===== config.mk =====
export PLATFORM = ihp-sg13g2
export DESIGN_NAME = cmv300_sensor_emu
export DESIGN_NICKNAME = d
export VERILOG_FILES = /design/src/rtl/cmv300_pkg.sv /design/src/rtl/cmv300_pattern_gen.sv /design/src/rtl/cmv300_sensor_emu_chk.sv /design/src/rtl/cmv300_sensor_emu.sv
export SDC_FILE = /design/constraint.sdc
export NUM_CORES = 1
export LEC_CHECK = 0
export BUFFER_PORTS_ARGS = -buffer_cell sg13g2_buf_2
export CORE_MARGIN = 25
export CORE_UTILIZATION = 45
export DETAILED_ROUTE_END_ITERATION = 7
export GPL_TIMING_DRIVEN = 0
export PLACE_DENSITY = 0.77
export SETUP_SLACK_MARGIN = 0.5
export SLEW_MARGIN = 20
export SYNTH_ARGS = -nofsm -noshare
export SYNTH_HDL_FRONTEND = slang
export SYNTH_HIERARCHICAL = 1
export SYNTH_SLANG_ARGS = --single-unit

===== constraint.sdc =====
create_clock -name i_clk -period 1.6 [get_ports i_clk]
set_input_delay 0.08 -clock i_clk [delete_from_list [all_inputs] [get_ports i_clk]]
set_output_delay 0.08 -clock i_clk [all_outputs]
set_load 0.005 [all_outputs]

===== src/rtl/cmv300_pkg.sv =====
// Shared state encoding, default geometry and pattern codes for the CMV300 output-side emulator.
package cmv300_pkg;

    typedef enum logic [2:0] {
        S_RESET  = 3'd0,
        S_IDLE   = 3'd1,
        S_EXPOSE = 3'd2,
        S_FOT    = 3'd3,
        S_LINE   = 3'd4,
        S_HBLANK = 3'd5
    } cmv300_state_e;

    localparam int CMV300_H_ACTIVE = 648;
    localparam int CMV300_V_ACTIVE = 488;

    localparam int PAT_RAMP  = 0;
    localparam int PAT_CONST = 1;

    localparam logic [9:0] PAT_CONST_VALUE = 10'h2AA;

endpackage


===== src/rtl/cmv300_pattern_gen.sv =====
// Combinational test-pattern pixel function; the top module registers its result.
module cmv300_pattern_gen
    import cmv300_pkg::*;
#(
    parameter int PATTERN = PAT_RAMP
) (
    input  logic [9:0] i_col,
    input  logic [8:0] i_row,
    input  logic [9:0] i_frame,
    output logic [9:0] o_pix
);

    // Pixel value per pattern; the ramp wraps from 1023 to 0 by truncation.
    always_comb begin
        o_pix = 10'd0;
        case (PATTERN)
            PAT_RAMP:  o_pix = i_col + {1'b0, i_row} + i_frame;
            PAT_CONST: o_pix = PAT_CONST_VALUE;
            default:   o_pix = 10'd0;
        endcase
    end

endmodule


===== src/rtl/cmv300_sensor_emu_chk.sv =====
// Simulation-time checks for the emulator: legal geometry and line activity only inside a frame.
module cmv300_sensor_emu_chk #(
    parameter int H_ACTIVE        = 648,
    parameter int V_ACTIVE        = 488,
    parameter int H_BLANK         = 12,
    parameter int EXPOSURE_CYCLES = 64,
    parameter int FOT_CYCLES      = 32
) (
    input logic i_clk,
    input logic i_lval,
    input logic i_busy
);

    localparam bit PARAMS_OK = (H_ACTIVE >= 1) && (H_ACTIVE <= 1023) &&
                               (V_ACTIVE >= 1) && (V_ACTIVE <= 511) &&
                               (H_BLANK >= 1) && (H_BLANK <= 65536) &&
                               (EXPOSURE_CYCLES >= 1) && (EXPOSURE_CYCLES <= 65536) &&
                               (FOT_CYCLES >= 1) && (FOT_CYCLES <= 65536);

    // Geometry must fit the counter widths, and lval may only be high while a frame is in flight.
    always @(posedge i_clk) begin
        assert (PARAMS_OK) else $error("cmv300_sensor_emu: parameter out of range");
        assert (!(i_lval && !i_busy)) else $error("cmv300_sensor_emu: lval high while not busy");
    end

endmodule


===== src/rtl/cmv300_sensor_emu.sv =====
// CMV300 output-side emulator: frame/line timing generator driving a registered pixel bus.
module cmv300_sensor_emu
    import cmv300_pkg::*;
#(
    parameter int H_ACTIVE        = CMV300_H_ACTIVE,
    parameter int V_ACTIVE        = CMV300_V_ACTIVE,
    parameter int H_BLANK         = 12,
    parameter int EXPOSURE_CYCLES = 64,
    parameter int FOT_CYCLES      = 32,
    parameter int PATTERN         = PAT_RAMP
) (
    input  logic        i_clk,
    input  logic        line_counter_rst,
    input  logic        i_sys_res_n,
    input  logic        i_frame_req,
    output logic        o_clk_out,
    output logic [9:0]  o_data,
    output logic        o_lval,
    output logic        o_dval,
    output logic        o_busy,
    output logic [15:0] o_frame_cnt,
    output logic        o_overrun
);

    localparam logic [15:0] EXP_LAST = 16'(EXPOSURE_CYCLES - 1);
    localparam logic [15:0] FOT_LAST = 16'(FOT_CYCLES - 1);
    localparam logic [15:0] HB_LAST  = 16'(H_BLANK - 1);
    localparam logic [9:0]  H_LAST   = 10'(H_ACTIVE - 1);
    localparam logic [8:0]  V_LAST   = 9'(V_ACTIVE - 1);

    cmv300_state_e r_state;
    cmv300_state_e w_state_nxt;
    logic          r_req_q;
    logic [15:0]   r_cnt;
    logic [9:0]    r_col;
    logic [8:0]    r_row;
    logic [9:0]    r_data;
    logic          r_lval;
    logic          r_busy;
    logic [15:0]   r_frame_cnt;
    logic          r_overrun;

    logic          w_rise;
    logic          w_ovr_set;
    logic [15:0]   w_cnt_nxt;
    logic [9:0]    w_col_nxt;
    logic [8:0]    w_row_nxt;
    logic [9:0]    w_data_nxt;
    logic          w_lval_nxt;
    logic          w_busy_nxt;
    logic          w_frame_done;
    logic [9:0]    w_pix;

    assign w_rise    = i_frame_req & ~r_req_q;
    // A rise on the edge that returns to IDLE still sees r_busy=1, so it is an overrun too.
    assign w_ovr_set = i_sys_res_n & w_rise & r_busy;

    cmv300_pattern_gen #(
        .PATTERN (PATTERN)
    ) u_pattern (
        .i_col   (r_col),
        .i_row   (r_row),
        .i_frame (r_frame_cnt[9:0]),
        .o_pix   (w_pix)
    );

    cmv300_sensor_emu_chk #(
        .H_ACTIVE        (H_ACTIVE),
        .V_ACTIVE        (V_ACTIVE),
        .H_BLANK         (H_BLANK),
        .EXPOSURE_CYCLES (EXPOSURE_CYCLES),
        .FOT_CYCLES      (FOT_CYCLES)
    ) u_chk (
        .i_clk  (i_clk),
        .i_lval (r_lval),
        .i_busy (r_busy)
    );

    // Next-state, counter and output decode; outputs reflect the current state one edge later.
    always_comb begin
        w_state_nxt  = r_state;
        w_cnt_nxt    = r_cnt;
        w_col_nxt    = r_col;
        w_row_nxt    = r_row;
        w_busy_nxt   = r_busy;
        w_lval_nxt   = 1'b0;
        w_data_nxt   = 10'd0;
        w_frame_done = 1'b0;
        if (!i_sys_res_n) begin
            w_state_nxt = S_RESET;
            w_cnt_nxt   = 16'd0;
            w_col_nxt   = 10'd0;
            w_row_nxt   = 9'd0;
            w_busy_nxt  = 1'b0;
        end else begin
            case (r_state)
                S_RESET: w_state_nxt = S_IDLE;
                S_IDLE: begin
                    if (w_rise) begin
                        w_state_nxt = S_EXPOSE;
                        w_cnt_nxt   = 16'd0;
                        w_busy_nxt  = 1'b1;
                    end else begin
                        w_state_nxt = S_IDLE;
                    end
                end
                S_EXPOSE: begin
                    if (r_cnt == EXP_LAST) begin
                        w_state_nxt = S_FOT;
                        w_cnt_nxt   = 16'd0;
                    end else begin
                        w_cnt_nxt = r_cnt + 16'd1;
                    end
                end
                S_FOT: begin
                    if (r_cnt == FOT_LAST) begin
                        w_state_nxt = S_LINE;
                        w_cnt_nxt   = 16'd0;
                        w_col_nxt   = 10'd0;
                        w_row_nxt   = 9'd0;
                    end else begin
                        w_cnt_nxt = r_cnt + 16'd1;
                    end
                end
                S_LINE: begin
                    w_lval_nxt = 1'b1;
                    w_data_nxt = w_pix;
                    if (r_col == H_LAST) begin
                        w_state_nxt = S_HBLANK;
                        w_cnt_nxt   = 16'd0;
                        w_col_nxt   = 10'd0;
                    end else begin
                        w_col_nxt = r_col + 10'd1;
                    end
                end
                S_HBLANK: begin
                    if (r_cnt == HB_LAST) begin
                        w_cnt_nxt = 16'd0;
                        if (r_row == V_LAST) begin
                            w_state_nxt  = S_IDLE;
                            w_row_nxt    = 9'd0;
                            w_busy_nxt   = 1'b0;
                            w_frame_done = 1'b1;
                        end else begin
                            w_state_nxt = S_LINE;
                            w_row_nxt   = r_row + 9'd1;
                        end
                    end else begin
                        w_cnt_nxt = r_cnt + 16'd1;
                    end
                end
                default: begin
                    w_state_nxt = S_RESET;
                    w_busy_nxt  = 1'b0;
                end
            endcase
        end
    end

    // FSM state register.
    always_ff @(posedge i_clk or posedge line_counter_rst) begin
        if (line_counter_rst) begin
            r_state <= S_RESET;
        end else begin
            r_state <= w_state_nxt;
        end
    end

    // Counters, edge detector, frame statistics and registered pixel outputs.
    always_ff @(posedge i_clk or posedge line_counter_rst) begin
        if (line_counter_rst) begin
            r_req_q     <= 1'b0;
            r_cnt       <= 16'd0;
            r_col       <= 10'd0;
            r_row       <= 9'd0;
            r_data      <= 10'd0;
            r_lval      <= 1'b0;
            r_busy      <= 1'b0;
            r_frame_cnt <= 16'd0;
            r_overrun   <= 1'b0;
        end else begin
            r_req_q     <= i_frame_req;
            r_cnt       <= w_cnt_nxt;
            r_col       <= w_col_nxt;
            r_row       <= w_row_nxt;
            r_data      <= w_data_nxt;
            r_lval      <= w_lval_nxt;
            r_busy      <= w_busy_nxt;
            r_frame_cnt <= r_frame_cnt + {15'd0, w_frame_done};
            if (w_ovr_set) begin
                r_overrun <= 1'b1;
            end else begin
                r_overrun <= r_overrun;
            end
        end
    end

    assign o_clk_out   = i_clk;
    assign o_data      = r_data;
    assign o_lval      = r_lval;
    assign o_dval      = r_lval;
    assign o_busy      = r_busy;
    assign o_frame_cnt = r_frame_cnt;
    assign o_overrun   = r_overrun;

endmodule


# Word-level counts from Yosys, hierarchy flattened
# Index checks and enable logic that the tools add are counted.
[totals]
reg_bits = 68
word_cells = 84
input_bits = 4
output_inout_bits = 31
[classes]
n_bitwise = 4
n_eq_ne = 20
n_reduce_logical = 7
add_sub_neg = 6
muxes = 37
[ops]
columns = ["op", "n"]
rows = [
  ["16-bit 2-to-1 mux", 6],
  ["16-bit case mux with 5 select lines", 1],
  ["10-bit 2-to-1 mux", 5],
  ["9-bit 2-to-1 mux", 4],
  ["10-bit case mux with 2 select lines", 1],
  ["3-bit 2-to-1 mux", 6],
  ["3-bit != test (second input constant)", 6],
  ["3-bit case mux with 6 select lines", 1],
  ["9-bit case mux with 2 select lines", 1],
  ["16-bit by 1-bit adder with 16-bit output", 1],
  ["16-bit by 1-bit adder with 16-bit output (second input constant)", 1],
  ["16-bit by 4-bit == test with 1-bit output (second input constant)", 1],
  ["16-bit by 5-bit == test with 1-bit output (second input constant)", 1],
  ["16-bit by 6-bit == test with 1-bit output (second input constant)", 1],
  ["10-bit by 1-bit adder with 10-bit output (second input constant)", 1],
  ["10-bit adder", 1],
  ["10-bit by 9-bit adder with 10-bit output", 1],
  ["10-bit == test (second input constant)", 1],
  ["1-bit 2-to-1 mux", 10],
  ["9-bit by 1-bit adder with 9-bit output (second input constant)", 1],
  ["9-bit == test (second input constant)", 1],
  ["4-bit AND reduction", 2],
  ["3-bit by 2-bit == test with 1-bit output (second input constant)", 2],
  ["3-bit == test (second input constant)", 2],
  ["12 further kinds", 16],
]

# Depth between registers and ports, before layout
# Gate-level depths: netlist of run 1.
[depth]
ltp_word = 6
ltp_mapped = 10

# Cells and area by module
# Netlist of run 1, hierarchy kept.
[modules_own_cells]
columns = ["module", "n_inst", "area_per_inst_um2", "cells_per_inst", "seq_area_each_um2"]
rows = [
  ["cmv300_sensor_emu", 1, 6121.7, 357, 3331.2],
  ["cmv300_pattern_gen", 1, 1358.8, 128, 0.0],
]

==> results of run 1 <==
## path summary, 6_finish.rpt
check / depth (start not counted) / endpoint
max in group asynchronous: 5 / r_col[2]
min: 3 / r_col[1]
max reg2reg: 13 / o_data[6]
max: 13 / o_data[6]
min in group i_clk: 4 / r_cnt[6]
min reg2reg: 1 / o_frame_cnt[15]
## layout make-up
type | instances | share of cell area [%]
Clock inverter | 12 | 0.620
Timing Repair Buffer | 201 | 19.4
Inverter | 16 | 0.913
Multi-Input combinational cell | 387 | 39.8
Sequential cell | 68 | 32.2
Buffer | 14 | 1.76
Clock buffer | 24 | 5.35
## kinds of logic after synthesis
logic type / share of synthesized area [%]
and+or+nand+nor: 26.0
xor gates and xnor gates: 9.90
muxes: 0.243
DFF: 44.5
AOI/OAI and AO/OA: 16.6
buffers and inverters: 2.69
## metal layers
layer	global-route usage (%)	part of all wire (%)	vias up
Metal2	19.7	52	2145
Metal3	10.1	38	302
Metal4	0.686	10	5
Metal5	0	0.19	-
Metal1	-	-	2237
## metrics by stage
stage	std cells	hold slack (ns)	TNS (ns)	setup WS (ns)	instance area [um2]
floorplan	485	0.112	0	0.0721	7600
global placement	519	0.178	-0.330	-0.113	7910
detailed placement	551	0.180	-1.30	-0.319	8140
CTS	685	0.00487	-0.196	-0.0631	9840
global route	722	0.0216	-2.16	-0.358	10500
finish	722	0.0380	-1.16	-0.254	10500
## sequential cells by signal, indices dropped and copies added (netlist names), 3 cells and up
name / cells
r_col: 10
o_frame_cnt: 16
r_state: 3
r_cnt: 16
o_data: 10
r_row: 9
## worst max-delay path, stage by stage, from the launching register on
cell and delay (ns):
sg13g2_dfrbpq_2 0.20, sg13g2_buf_8 0.08, sg13g2_xnor2_1 0.10, sg13g2_xnor2_1 0.16
sg13g2_buf_1 0.11, sg13g2_nand3_1 0.12, sg13g2_a221oi_1 0.19, sg13g2_buf_4 0.17
sg13g2_buf_1 0.09, sg13g2_o21ai_1 0.09, sg13g2_a21o_1 0.14, sg13g2_or4_1 0.16
sg13g2_o21ai_1 0.04, sg13g2_and2_1 0.09
## synthesized netlist by cell type (all sizes together)
master	instances
o21ai	74
dfrbpq	68
nand2	38
xnor2	37
nor2	36
a21oi	31
nand3	27
and2	20
inv	16
nor3	16
buf	14
nand4	14
xor2	14
a21o	11
nand2b	9
or2	9
nor4	8
nand3b	7
a221oi	6
and3	6
and4	6
nor2b	6
a22oi	5
or4	4
or3	2
mux2	1
## power groups by stage
stage          Sequential [W]  Clock [W]  Combinational [W]
2_1_floorplan         0.00242  0.0000117           0.000172
3_3_place_gp          0.00243  0.0000262           0.000233
3_5_place_dp          0.00243  0.0000262           0.000257
4_1_cts               0.00239    0.00155           0.000347
5_1_grt               0.00239    0.00188           0.000453
6_report              0.00239    0.00177           0.000418
## timing repair
item                       4_1_cts  5_1_grt
hold endpoints to repair         2        0
hold buffers                     1        0
setup endpoints to repair       65       65
pin swaps                       43       44
resized for setup               93       63
setup buffers                   98       37
gates cloned                     0        0
==> key figures, run 1 <==
Yosys
  • Yosys reg bits: 68
  • Syn Inst Count: 485
  • Post-synthesis cell area: 7480 um2
  • Cell type with the highest aggregate area in the netlist: sg13g2_dfrbpq_1
  • Dominant cells by area after synthesis: sg13g2_dfrbpq_1, sg13g2_o21ai_1, sg13g2_xnor2_1
  • Number of warning messages in the yosys log: 4
  • Count of cell types in the netlist: 33
  • Seq/Total Area, Yosys: between 40 and 50%
  • Syn avg cell area: 15.4 um2
  • Area share of the largest cell type after synthesis: 44.5%
  • Net count of the mapped netlist: 489

Floorplanning
  • Die height: between 150 and 200 um
  • Area of the core: around 16000 um2
  • Boundary pin count: 35
  • Starting Density: between 40% and 50%
  • Die Footprint: 32000 um2
  • Num tapcells: 0
  • Std cell rows: 33
  • Die Width: around 180 um

Worst setup path
  • Reg-to-reg critical path startpoint: r_row[2]
  • Critical path startpoint category: flip-flop
  • CP max FO: 5
  • Launching element of the worst setup path: r_row[2]
  • Required time of the critical path: 1.90 ns
  • Minimum setup slack among reg-to-reg paths: -0.25 ns
  • Worst Path Arrival: 2.16 ns
  • Type of the worst setup path: flip-flop to flip-flop
  • Endpoint type of the worst setup path: flip-flop

Detailed routing
  • Detail Route Antenna Nets: 0
  • Wirelength, routed: 18.7 mm
  • Routed Metal2 length: 9.64 mm
  • Vias after detailed routing: 4689
  • Router iterations before antenna repair: 5
  • Metal3 wire len: approximately 7.1 mm
  • Wire length on Metal4: 1.94 mm
  • Total DRC errors in the routed layout: 0
  • Drt wl/cell: 25.9 um
  • Violation count after the first detailed-route iteration: 547
  • Detailed-route vias per instance: 6.49

Finish
  • Commonest cells after routing, fill and taps aside: sg13g2_buf_1, sg13g2_o21ai_1, sg13g2_buf_2
  • Combined area of the multi-input logic cells: around 4200 um2
  • Count of antenna diodes in the layout: 0
  • Fraction of final layout cells with drive strength greater than 1: 29.9%
  • Area taken by flip-flops and latches: 3400 um2
  • Area growth, synth to finish: 40.9%
  • Commonest non-fill, non-tap cell in the layout: sg13g2_buf_1
  • Nets: 713
  • Final core area utilization: 65.9%
  • Number of filler instances in the final layout: just over 700

STA
  • Max Clock Freq: 539 MHz
  • Final WS setup: -0.254 ns
  • Final slew viol count: 0
  • Worst clock skew: between 0.005 and 0.006 ns
  • Final-report setup violation count: 7
  • Transition time at the pin with the least slew margin: 0.273 ns
  • Max-fanout violation count: 1
  • Final worst path period share: 116%
  • Fin crit period: 1.85 ns
  • Hold violation count in the final report: 0
  • Worst slew margin relative to its limit: 89.1%
  • RSZ-0062 raised after global routing: yes

Global routing
  • Total GRT Usage: 7.32%
  • Maximum number of pins on one net before global-route repair: 17
  • Antenna violations before repair: 0
  • Remaining Overflow, GRT: 0
  • Via count of the first global-routing pass: 4199
  • Wire length of the first global-routing pass: roughly 26 mm

Placement
  • Final weighted congestion of routability-driven global placement: 0.522
  • DP HPWL: 10.9 mm
  • Count of port buffers added during placement: 34

CTS
  • Clock tree from TritonCTS: done
  • Later-pin clock latency in the skew report: 0.42 ns
  • Post-CTS clock slew at the launch and capture registers of the worst setup and hold paths: ~0.03 ns

Power
  • Clock share of power: 38.6%
  • Power per cell area: 435 nW/um2
  • Switching Share: 18.3%
  • Share of power burned in registers: 52.2%
  • Leakage dissipation: 433 nW
  • Combinational share of power: between 9 and 10%
  • Cell-internal power: between 0.003 and 0.004 W
  • Maximum VDD drop: about 0.0075 V
  • Pwr Total: about 0.0046 W
  • Switching power: ~0.00084 W

Hold path
  • Worst hold path class: input port to asynchronous set/reset pin

Job
  • Max-capacitance violation count: 0

Outcome
  • Run status: complete, but fails checks
  • Failing checks: max-fanout violations, negative setup slack
Note: power is estimated with default switching activity, not from simulation.
==> run 2, diff against run 1 <==
BUFFER_PORTS_ARGS = -buffer_cell sg13g2_buf_1   (was -buffer_cell sg13g2_buf_2)
GPL_TIMING_DRIVEN = not set   (was 0)
MAX_ROUTING_LAYER = Metal4   (was not set)
==> run 2 against run 1 <==
  * Wire length decreased by 9.5%
  * Highest routed layer is now Metal4
  * Power grew 0.60%
  * The run now ends clean
  * Sequential share of layout area is 0.43 points higher
  * Register-to-register slack better by 0.26 ns
==> key figures, run 2 (synthesis results as in run 1) <==
STA
  • Final-report setup violation count: 0 (was 7)
  • Max-fanout violation count: 0 (was 1)
  • Final slew viol count: 0 (unchanged)
  • Transition time at the pin with the least slew margin: 0.301 ns (was 0.273 ns)
  • Hold violation count in the final report: 0 (unchanged)
  • Max Clock Freq: 629 MHz (was 539 MHz)
  • Fin crit period: 1.59 ns (was 1.85 ns)
  • Worst slew margin relative to its limit: 88.0% (was 89.1%)
  • Final worst path period share: 99.4% (was 116%)
  • Worst clock skew: 0.171 ns (was 0.00584 ns)
  • RSZ-0062 raised after global routing: yes (unchanged)
  • Setup TNS: 0 ns (was -1.16 ns)

Global routing
  • Total GRT Usage: 9.76% (was 7.32%)
  • Remaining Overflow, GRT: 0 (unchanged)
  • Via count of the first global-routing pass: 4102 (was 4199)
  • Wire length of the first global-routing pass: 25.9 mm (was 26.5 mm)
  • Maximum number of pins on one net before global-route repair: 9 (was 17)
  • Antenna violations before repair: 0 (unchanged)

Placement
  • Count of port buffers added during placement: 34 (unchanged)
  • Final weighted congestion of routability-driven global placement: 0.621 (was 0.522)
  • Placed insts: 582 (was 551)
  • DP HPWL: 11.2 mm (was 10.9 mm)

Detailed routing
  • Vias after detailed routing: 4459 (was 4689)
  • Total DRC errors in the routed layout: 0 (unchanged)
  • Router iterations before antenna repair: 5 (unchanged)
  • Detail Route Antenna Nets: 0 (unchanged)
  • Violation count after the first detailed-route iteration: 353 (was 547)
  • Wirelength, routed: 16.9 mm (was 18.7 mm)
  • Detailed-route vias per instance: 6.32 (was 6.49)
  • Drt wl/cell: 24.0 um (was 25.9 um)

Worst setup path
  • R2R Path End: o_data[8] (was o_data[6])
  • Critical path startpoint category: flip-flop (unchanged)
  • Required time of the critical path: 1.73 ns (was 1.90 ns)
  • Endpoint type of the worst setup path: flip-flop (unchanged)
  • CP max FO: 4 (was 5)
  • Worst Reg2Reg Path Length in Cells: 11 (was 13)
  • Minimum setup slack among reg-to-reg paths: 0.009 ns (was -0.25 ns)
  • Worst Path Arrival: 1.72 ns (was 2.16 ns)
  • Type of the worst setup path: flip-flop to flip-flop (unchanged)
  • Reg-to-reg critical path startpoint: r_col[1] (was r_row[2])

Power
  • Combinational share of power: 7.8% (was 9.1%)
  • Switching power: 0.000825 W (was 0.000839 W)
  • Leakage dissipation: 440 nW (was 433 nW)
  • Clock share of power: 39.8% (was 38.6%)
  • Cell-internal power: 0.00379 W (was 0.00374 W)
  • Power per cell area: 445 nW/um2 (was 435 nW/um2)
  • Maximum VDD drop: 0.00713 V (was 0.00754 V)
  • Switching Share: 17.9% (was 18.3%)
  • Share of power burned in registers: 52.3% (was 52.2%)

Finish
  • Final cell count without fillers: 706 (was 722)
  • Area growth, synth to finish: 38.6% (was 40.9%)
  • Nets: 697 (was 713)
  • Count of antenna diodes in the layout: 0 (unchanged)
  • Commonest non-fill, non-tap cell in the layout: sg13g2_buf_1 (unchanged)
  • Fraction of final layout cells with drive strength greater than 1: 24.4% (was 29.9%)
  • Commonest cells after routing, fill and taps aside: sg13g2_buf_1, sg13g2_o21ai_1, sg13g2_dfrbpq_1 (was sg13g2_buf_1, sg13g2_o21ai_1, sg13g2_buf_2)

CTS
  • Post-CTS clock slew at the launch and capture registers of the worst setup and hold paths: 0.03 ns (about the same)
  • Later-pin clock latency in the skew report: 0.31 ns (was 0.42 ns)
  • Buffers from clock root to sink, at most: 2
  • Cell chosen for the clock root: sg13g2_buf_4
  • CTS H-tree lvls: 4
  • Clock tree from TritonCTS: done (unchanged)
  • Number of CTS-inserted buffers: 17

Floorplanning
  • Std cell rows: 33 (unchanged)
  • Starting Density: 46.8% (unchanged)
  • Boundary pin count: 35 (unchanged)
  • Die height: 179 um (unchanged)
  • Num tapcells: 0 (unchanged)
  • Area of the core: 16000 um2 (unchanged)
  • Die Width: 179 um (unchanged)
  • Die Footprint: 32000 um2 (unchanged)

Hold path
  • Worst hold path class: input port to asynchronous set/reset pin (unchanged)

Job
  • Max-capacitance violation count: 0 (unchanged)

Outcome
  • Run status: finished clean (was complete, but fails checks)
==> run 2: cell types whose count changed in the layout (fill, tap and decap cells not counted), moves of 3 or more <==
cell,delta
sg13g2_a21oi_1,-4
sg13g2_a21oi_2,+4
sg13g2_and2_1,+3
sg13g2_and2_2,-3
sg13g2_buf_1,+28
sg13g2_buf_2,-37
sg13g2_buf_4,-4
sg13g2_buf_8,-3
sg13g2_dfrbpq_1,+6
sg13g2_dfrbpq_2,-6
==> run 2: how the worst max path moves through the flow <==
stage / cells after the start / slack (ns) / start / endpoint
after floorplan: 10 / 0.07 / o_frame_cnt[4] / o_data[9]
after global placement: 10 / 0.07 / o_frame_cnt[1] / o_data[9]
after detailed placement: 10 / -0.05 / o_frame_cnt[1] / o_data[9]
after CTS: 10 / 0.06 / r_col[1] / o_data[3]
after global routing: 11 / -0.10 / r_col[2] / o_data[8]
final: 11 / 0.009 / r_col[1] / o_data[8]
==> run 2: through the flow <==
stage / total power [W] / hold slack [ns] / setup WS, ns / utilization (%) / instance area [um2]
floorplan: 0.00260 / 0.112 / 0.0721 / - / 7600
global placement: 0.00267 / 0.133 / 0.0659 / 51.8 / 8290
detailed placement: 0.00268 / 0.133 / -0.0525 / 51.8 / 8290
CTS: 0.00451 / 0.0387 / 0.0604 / 61.2 / 9780
global route: 0.00475 / 0.0565 / -0.105 / 64.9 / 10400
finish: 0.00461 / 0.0618 / 0.00927 / 64.9 / 10400
==> run 2: cell type report <==
cell class                      count  area, um2
Clock buffer                       30        660
Clock inverter                     10       54.4
Fill cell                         740       5620
Inverter                           16       94.3
Multi-Input combinational cell    387       4210
Sequential cell                    68       3390
Timing Repair Buffer              195       1960
==> run 2: layer usage <==
layer | routed length, um | part of all wire (%) | global-route usage, %
Metal5 | 0 | 0 | -
Metal2 | 9250 | 55 | 19.5
Metal3 | 6400 | 38 | 9.50
Metal4 | 1280 | 7.6 | 0.357
==> run 2: power by group through the flow <==
stage | clock network, W | registers (W) | logic [W]
global route | 0.00195 | 0.00242 | 0.000391
finish | 0.00184 | 0.00241 | 0.000361
global placement | 0.0000117 | 0.00242 | 0.000235
CTS | 0.00180 | 0.00241 | 0.000305
floorplan | 0.0000117 | 0.00242 | 0.000172
detailed placement | 0.0000117 | 0.00243 | 0.000243
==> run 2: what timing repair did <==
| action | in CTS | in global routing |
|---|---|---|
| endpoints found under the setup margin | 67 | 66 |
| hold buffers | 1 | 0 |
| resized for setup | 82 | 54 |
| pin swaps | 53 | 41 |
| endpoints found under the hold margin | 1 | 0 |
| setup buffers | 62 | 29 |
==> run 2: critical path, stage by stage, from the launching register on <==
cell and delay (ns):
sg13g2_dfrbpq_2 0.20, sg13g2_xnor2_1 0.13, sg13g2_a22oi_1 0.13, sg13g2_a221oi_1 0.09
sg13g2_buf_2 0.12, sg13g2_o21ai_1 0.17, sg13g2_buf_2 0.14, sg13g2_buf_1 0.08
sg13g2_nor2_2 0.03, sg13g2_o21ai_1 0.13, sg13g2_xor2_1 0.13, sg13g2_and2_1 0.09
==> run 3, diff against run 2 <==
ABC_AREA = 1   (was not set)
PLACE_DENSITY = 0.78   (was 0.77)
==> run 3 against run 2 <==
  * The flow now finishes with violations (max-fanout violations, negative setup slack)
  * Power increased by 17%
  * Flip-flop and latch count unchanged
  * Utilization increased by 3.8 points
  * Critical endpoint is now o_frame_cnt[3]
  * Largest cell class unchanged
==> key figures, run 3 <==
CTS
  • CTS H-tree lvls: 4 (unchanged)
  • Buffers from clock root to sink, at most: 2 (unchanged)
  • Number of CTS-inserted buffers: 17 (unchanged)
  • Later-pin clock latency in the skew report: 0.18 ns (was 0.31 ns)
  • Cell chosen for the clock root: sg13g2_buf_4 (unchanged)
  • Clock tree from TritonCTS: done (unchanged)
  • Post-CTS clock slew at the launch and capture registers of the worst setup and hold paths: 0.03 ns (about the same)
  • Count of hold-fix buffers inserted at cts: 0 (was 1)

Finish
  • Fraction of final layout cells with drive strength greater than 1: 31.1% (was 24.4%)
  • Commonest cells after routing, fill and taps aside: sg13g2_buf_1, sg13g2_inv_1, sg13g2_dfrbpq_1 (was sg13g2_buf_1, sg13g2_o21ai_1, sg13g2_dfrbpq_1)
  • Nets: 765 (was 697)
  • Final core area utilization: 68.6% (was 64.9%)
  • Area growth, synth to finish: 48.1% (was 38.6%)
  • Final cell count without fillers: 774 (was 706)
  • Commonest non-fill, non-tap cell in the layout: sg13g2_buf_1 (unchanged)
  • Count of antenna diodes in the layout: 0 (unchanged)
  • Post-layout instance area: 10200 um2 (was 10400 um2)

Floorplanning
  • Boundary pin count: 35 (unchanged)
  • Die Footprint: 30200 um2 (was 32000 um2)
  • Area of the core: 14900 um2 (was 16000 um2)
  • Die Width: 174 um (was 179 um)
  • Die height: 174 um (was 179 um)
  • Num tapcells: 0 (unchanged)
  • Starting Density: 46.4% (was 46.8%)
  • Std cell rows: 32 (was 33)

STA
  • Max-fanout violation count: 1 (was 0)
  • Worst clock skew: 0.0119 ns (was 0.171 ns)
  • Final-report setup violation count: 38 (was 0)
  • Final worst path period share: 115% (was 99.4%)
  • Max Clock Freq: 545 MHz (was 629 MHz)
  • Final WS setup: -0.236 ns (was 0.00927 ns)
  • Worst slew margin relative to its limit: 90.4% (was 88.0%)
  • Fin crit period: 1.84 ns (was 1.59 ns)
  • RSZ-0062 raised after global routing: yes (unchanged)
  • Final slew viol count: 0 (unchanged)
  • Final hold slack: 0.0190 ns (was 0.0618 ns)
  • Transition time at the pin with the least slew margin: 0.240 ns (was 0.301 ns)
  • Hold violation count in the final report: 0 (unchanged)

Global routing
  • Remaining Overflow, GRT: 0 (unchanged)
  • Wire length of the first global-routing pass: 25.2 mm (was 25.9 mm)
  • Antenna violations before repair: 0 (unchanged)
  • Via count of the first global-routing pass: 3994 (was 4102)
  • Maximum number of pins on one net before global-route repair: 17 (was 9)
  • Total GRT Usage: 9.73% (was 9.76%)

Yosys
  • Dominant synthesized flop cell: sg13g2_dfrbpq_1 (unchanged)
  • Top cell types by occurrence after synthesis: sg13g2_inv_1, sg13g2_dfrbpq_1, sg13g2_nand2_1, sg13g2_nor2_1, sg13g2_o21ai_1 (was sg13g2_o21ai_1, sg13g2_dfrbpq_1, sg13g2_xnor2_1, sg13g2_nand2_1, sg13g2_nor2_1)
  • Synthesized-area fraction occupied by and/or/nand/nor cells: 27.1% (was 26.0%)
  • Syn Inst Count: 475 (was 485)
  • Yosys reg bits: 68 (unchanged)
  • Complex-gate fraction of the synthesized area: 7.82% (was 16.6%)
  • Dominant cells by area after synthesis: sg13g2_dfrbpq_1, sg13g2_inv_1, sg13g2_nand2_1 (was sg13g2_dfrbpq_1, sg13g2_o21ai_1, sg13g2_xnor2_1)
  • Net count of the mapped netlist: 479 (was 489)
  • Post-synthesis cell area: 6890 um2 (was 7480 um2)
  • Xor/xnor share of the synthesized area: 9.06% (was 9.90%)
  • Combinational family with the most area after synthesis: simple AND/OR/NAND/NOR gates (unchanged)
  • Mux share of post-synthesis cell area: 0.263% (was 0.243%)
  • Seq/Total Area, Yosys: 48.3% (was 44.5%)
  • Most numerous cell in the Yosys netlist: sg13g2_inv_1 (was sg13g2_o21ai_1)
  • Number of warning messages in the yosys log: 4 (unchanged)
  • Cell type with the highest aggregate area in the netlist: sg13g2_dfrbpq_1 (unchanged)
  • Area share of the largest cell type after synthesis: 48.3% (was 44.5%)
  • Count of cell types in the netlist: 27 (was 33)
  • Syn avg cell area: 14.5 um2 (was 15.4 um2)

Worst setup path
  • Critical path startpoint category: flip-flop (unchanged)
  • Endpoint type of the worst setup path: flip-flop (unchanged)
  • Required time of the critical path: 1.65 ns (was 1.73 ns)
  • Worst Path Arrival: 1.88 ns (was 1.72 ns)
  • Minimum setup slack among reg-to-reg paths: -0.24 ns (was 0.009 ns)
  • Type of the worst setup path: flip-flop to flip-flop (unchanged)
  • CP max FO: 2 (was 4)

Placement
  • Final weighted congestion of routability-driven global placement: 0.601 (was 0.621)
  • Count of port buffers added during placement: 34 (unchanged)
  • Cell Area, Placed: 7990 um2 (was 8290 um2)
  • Placed insts: 599 (was 582)
  • DP HPWL: 9.85 mm (was 11.2 mm)

Detailed routing
  • Drt wl/cell: 21.5 um (was 24.0 um)
  • Wire length on Metal4: 1.37 mm (was 1.28 mm)
  • Wirelength, routed: 16.6 mm (was 16.9 mm)
  • Detail Route Antenna Nets: 0 (unchanged)
  • Detailed-route vias per instance: 5.50 (was 6.32)
  • Violation count after the first detailed-route iteration: 332 (was 353)
  • Router iterations before antenna repair: 4 (was 5)
  • Routed Metal2 length: 9.47 mm (was 9.25 mm)
  • Vias after detailed routing: 4256 (was 4459)
  • Total DRC errors in the routed layout: 0 (unchanged)
  • Metal3 wire len: 5.81 mm (was 6.40 mm)

Job
  • Max-capacitance violation count: 0 (unchanged)

Power
  • Pwr Total: 0.00540 W (was 0.00461 W)
  • Leakage dissipation: 376 nW (was 440 nW)
  • Maximum VDD drop: 0.00640 V (was 0.00713 V)
  • Power per cell area: 529 nW/um2 (was 445 nW/um2)

Hold path
  • Worst hold path class: input port to flip-flop (was input port to asynchronous set/reset pin)

Outcome
  • Failing checks: max-fanout violations, negative setup slack
  • Run status: complete, but fails checks (was finished clean)
==> run 3: path summary, 6_finish.rpt <==
kind	from	endpoint	cells past startpoint
min in group asynchronous	line_counter_rst	r_cnt[13]	2
hold / removal	i_frame_req	r_req_q	1
setup reg to reg	r_state[0]	o_frame_cnt[3]	21
setup / recovery	r_state[0]	o_frame_cnt[3]	21
hold reg to reg	o_overrun	o_overrun	1
max in group asynchronous	line_counter_rst	o_overrun	4
==> run 3: power breakdown <==
part	internal [W]	switching [W]
clock network	0.000963	0.000549
registers	0.00249	0.0000698
logic	0.000610	0.000719
total	0.00406	0.00134
==> run 3: metrics by stage <==
step | TNS [ns] | setup WS (ns)
2_1_floorplan | -1.09 | -0.300
3_3_place_gp | -0.0385 | -0.0301
3_5_place_dp | -0.458 | -0.152
4_1_cts | -0.581 | -0.131
5_1_grt | -9.78 | -0.356
6_report | -4.57 | -0.236
==> run 3: cell type report <==
type | instances | area [um2]
timing repair buffer | 268 | 2200
fill | 660 | 4660
clock buffer | 22 | 497
inverter | 84 | 579
multi-input combinational | 321 | 3500
sequential | 68 | 3360
clock inverter | 11 | 59.9
==> run 3: repair_timing <==
action                                  4_1_cts  5_1_grt
resized for setup                            96       60
pin swaps                                    50       50
setup buffers                               110       33
endpoints found under the setup margin       60       64
hold endpoints to repair                      0        0
==> run 3: cell families after synthesis <==
family | count (synthesis)
AND/OR/NAND/NOR | 219
multiplexers | 1
XOR/XNOR | 43
AO/OA/AOI/OAI | 58
flip-flops | 68
buffers and inverters | 86
==> run 3: routing by layer <==
layer	track usage, %	vias to the layer above	share of wire [%]
Metal4	0.596	0	8.2
Metal3	9.17	211	35
Metal5	-	-	0
Metal2	19.6	1905	57
Metal1	-	2140	-
==> run 3: worst max-delay path, cell delays in order, from the launching register on <==
cell and delay (ns):
sg13g2_dfrbpq_2 0.20, sg13g2_inv_4 0.03, sg13g2_nor2_2 0.06, sg13g2_nand2_2 0.07, sg13g2_nor2_2 0.07, sg13g2_nor2b_2 0.12
sg13g2_nand4_1 0.16, sg13g2_buf_1 0.11, sg13g2_buf_1 0.07, sg13g2_buf_1 0.06, sg13g2_buf_1 0.06, sg13g2_buf_1 0.06
sg13g2_buf_1 0.06, sg13g2_buf_1 0.06, sg13g2_buf_1 0.06, sg13g2_buf_1 0.06, sg13g2_buf_1 0.06, sg13g2_buf_1 0.06
sg13g2_buf_1 0.06, sg13g2_buf_2 0.08, sg13g2_nor2_2 0.05, sg13g2_xnor2_1 0.09
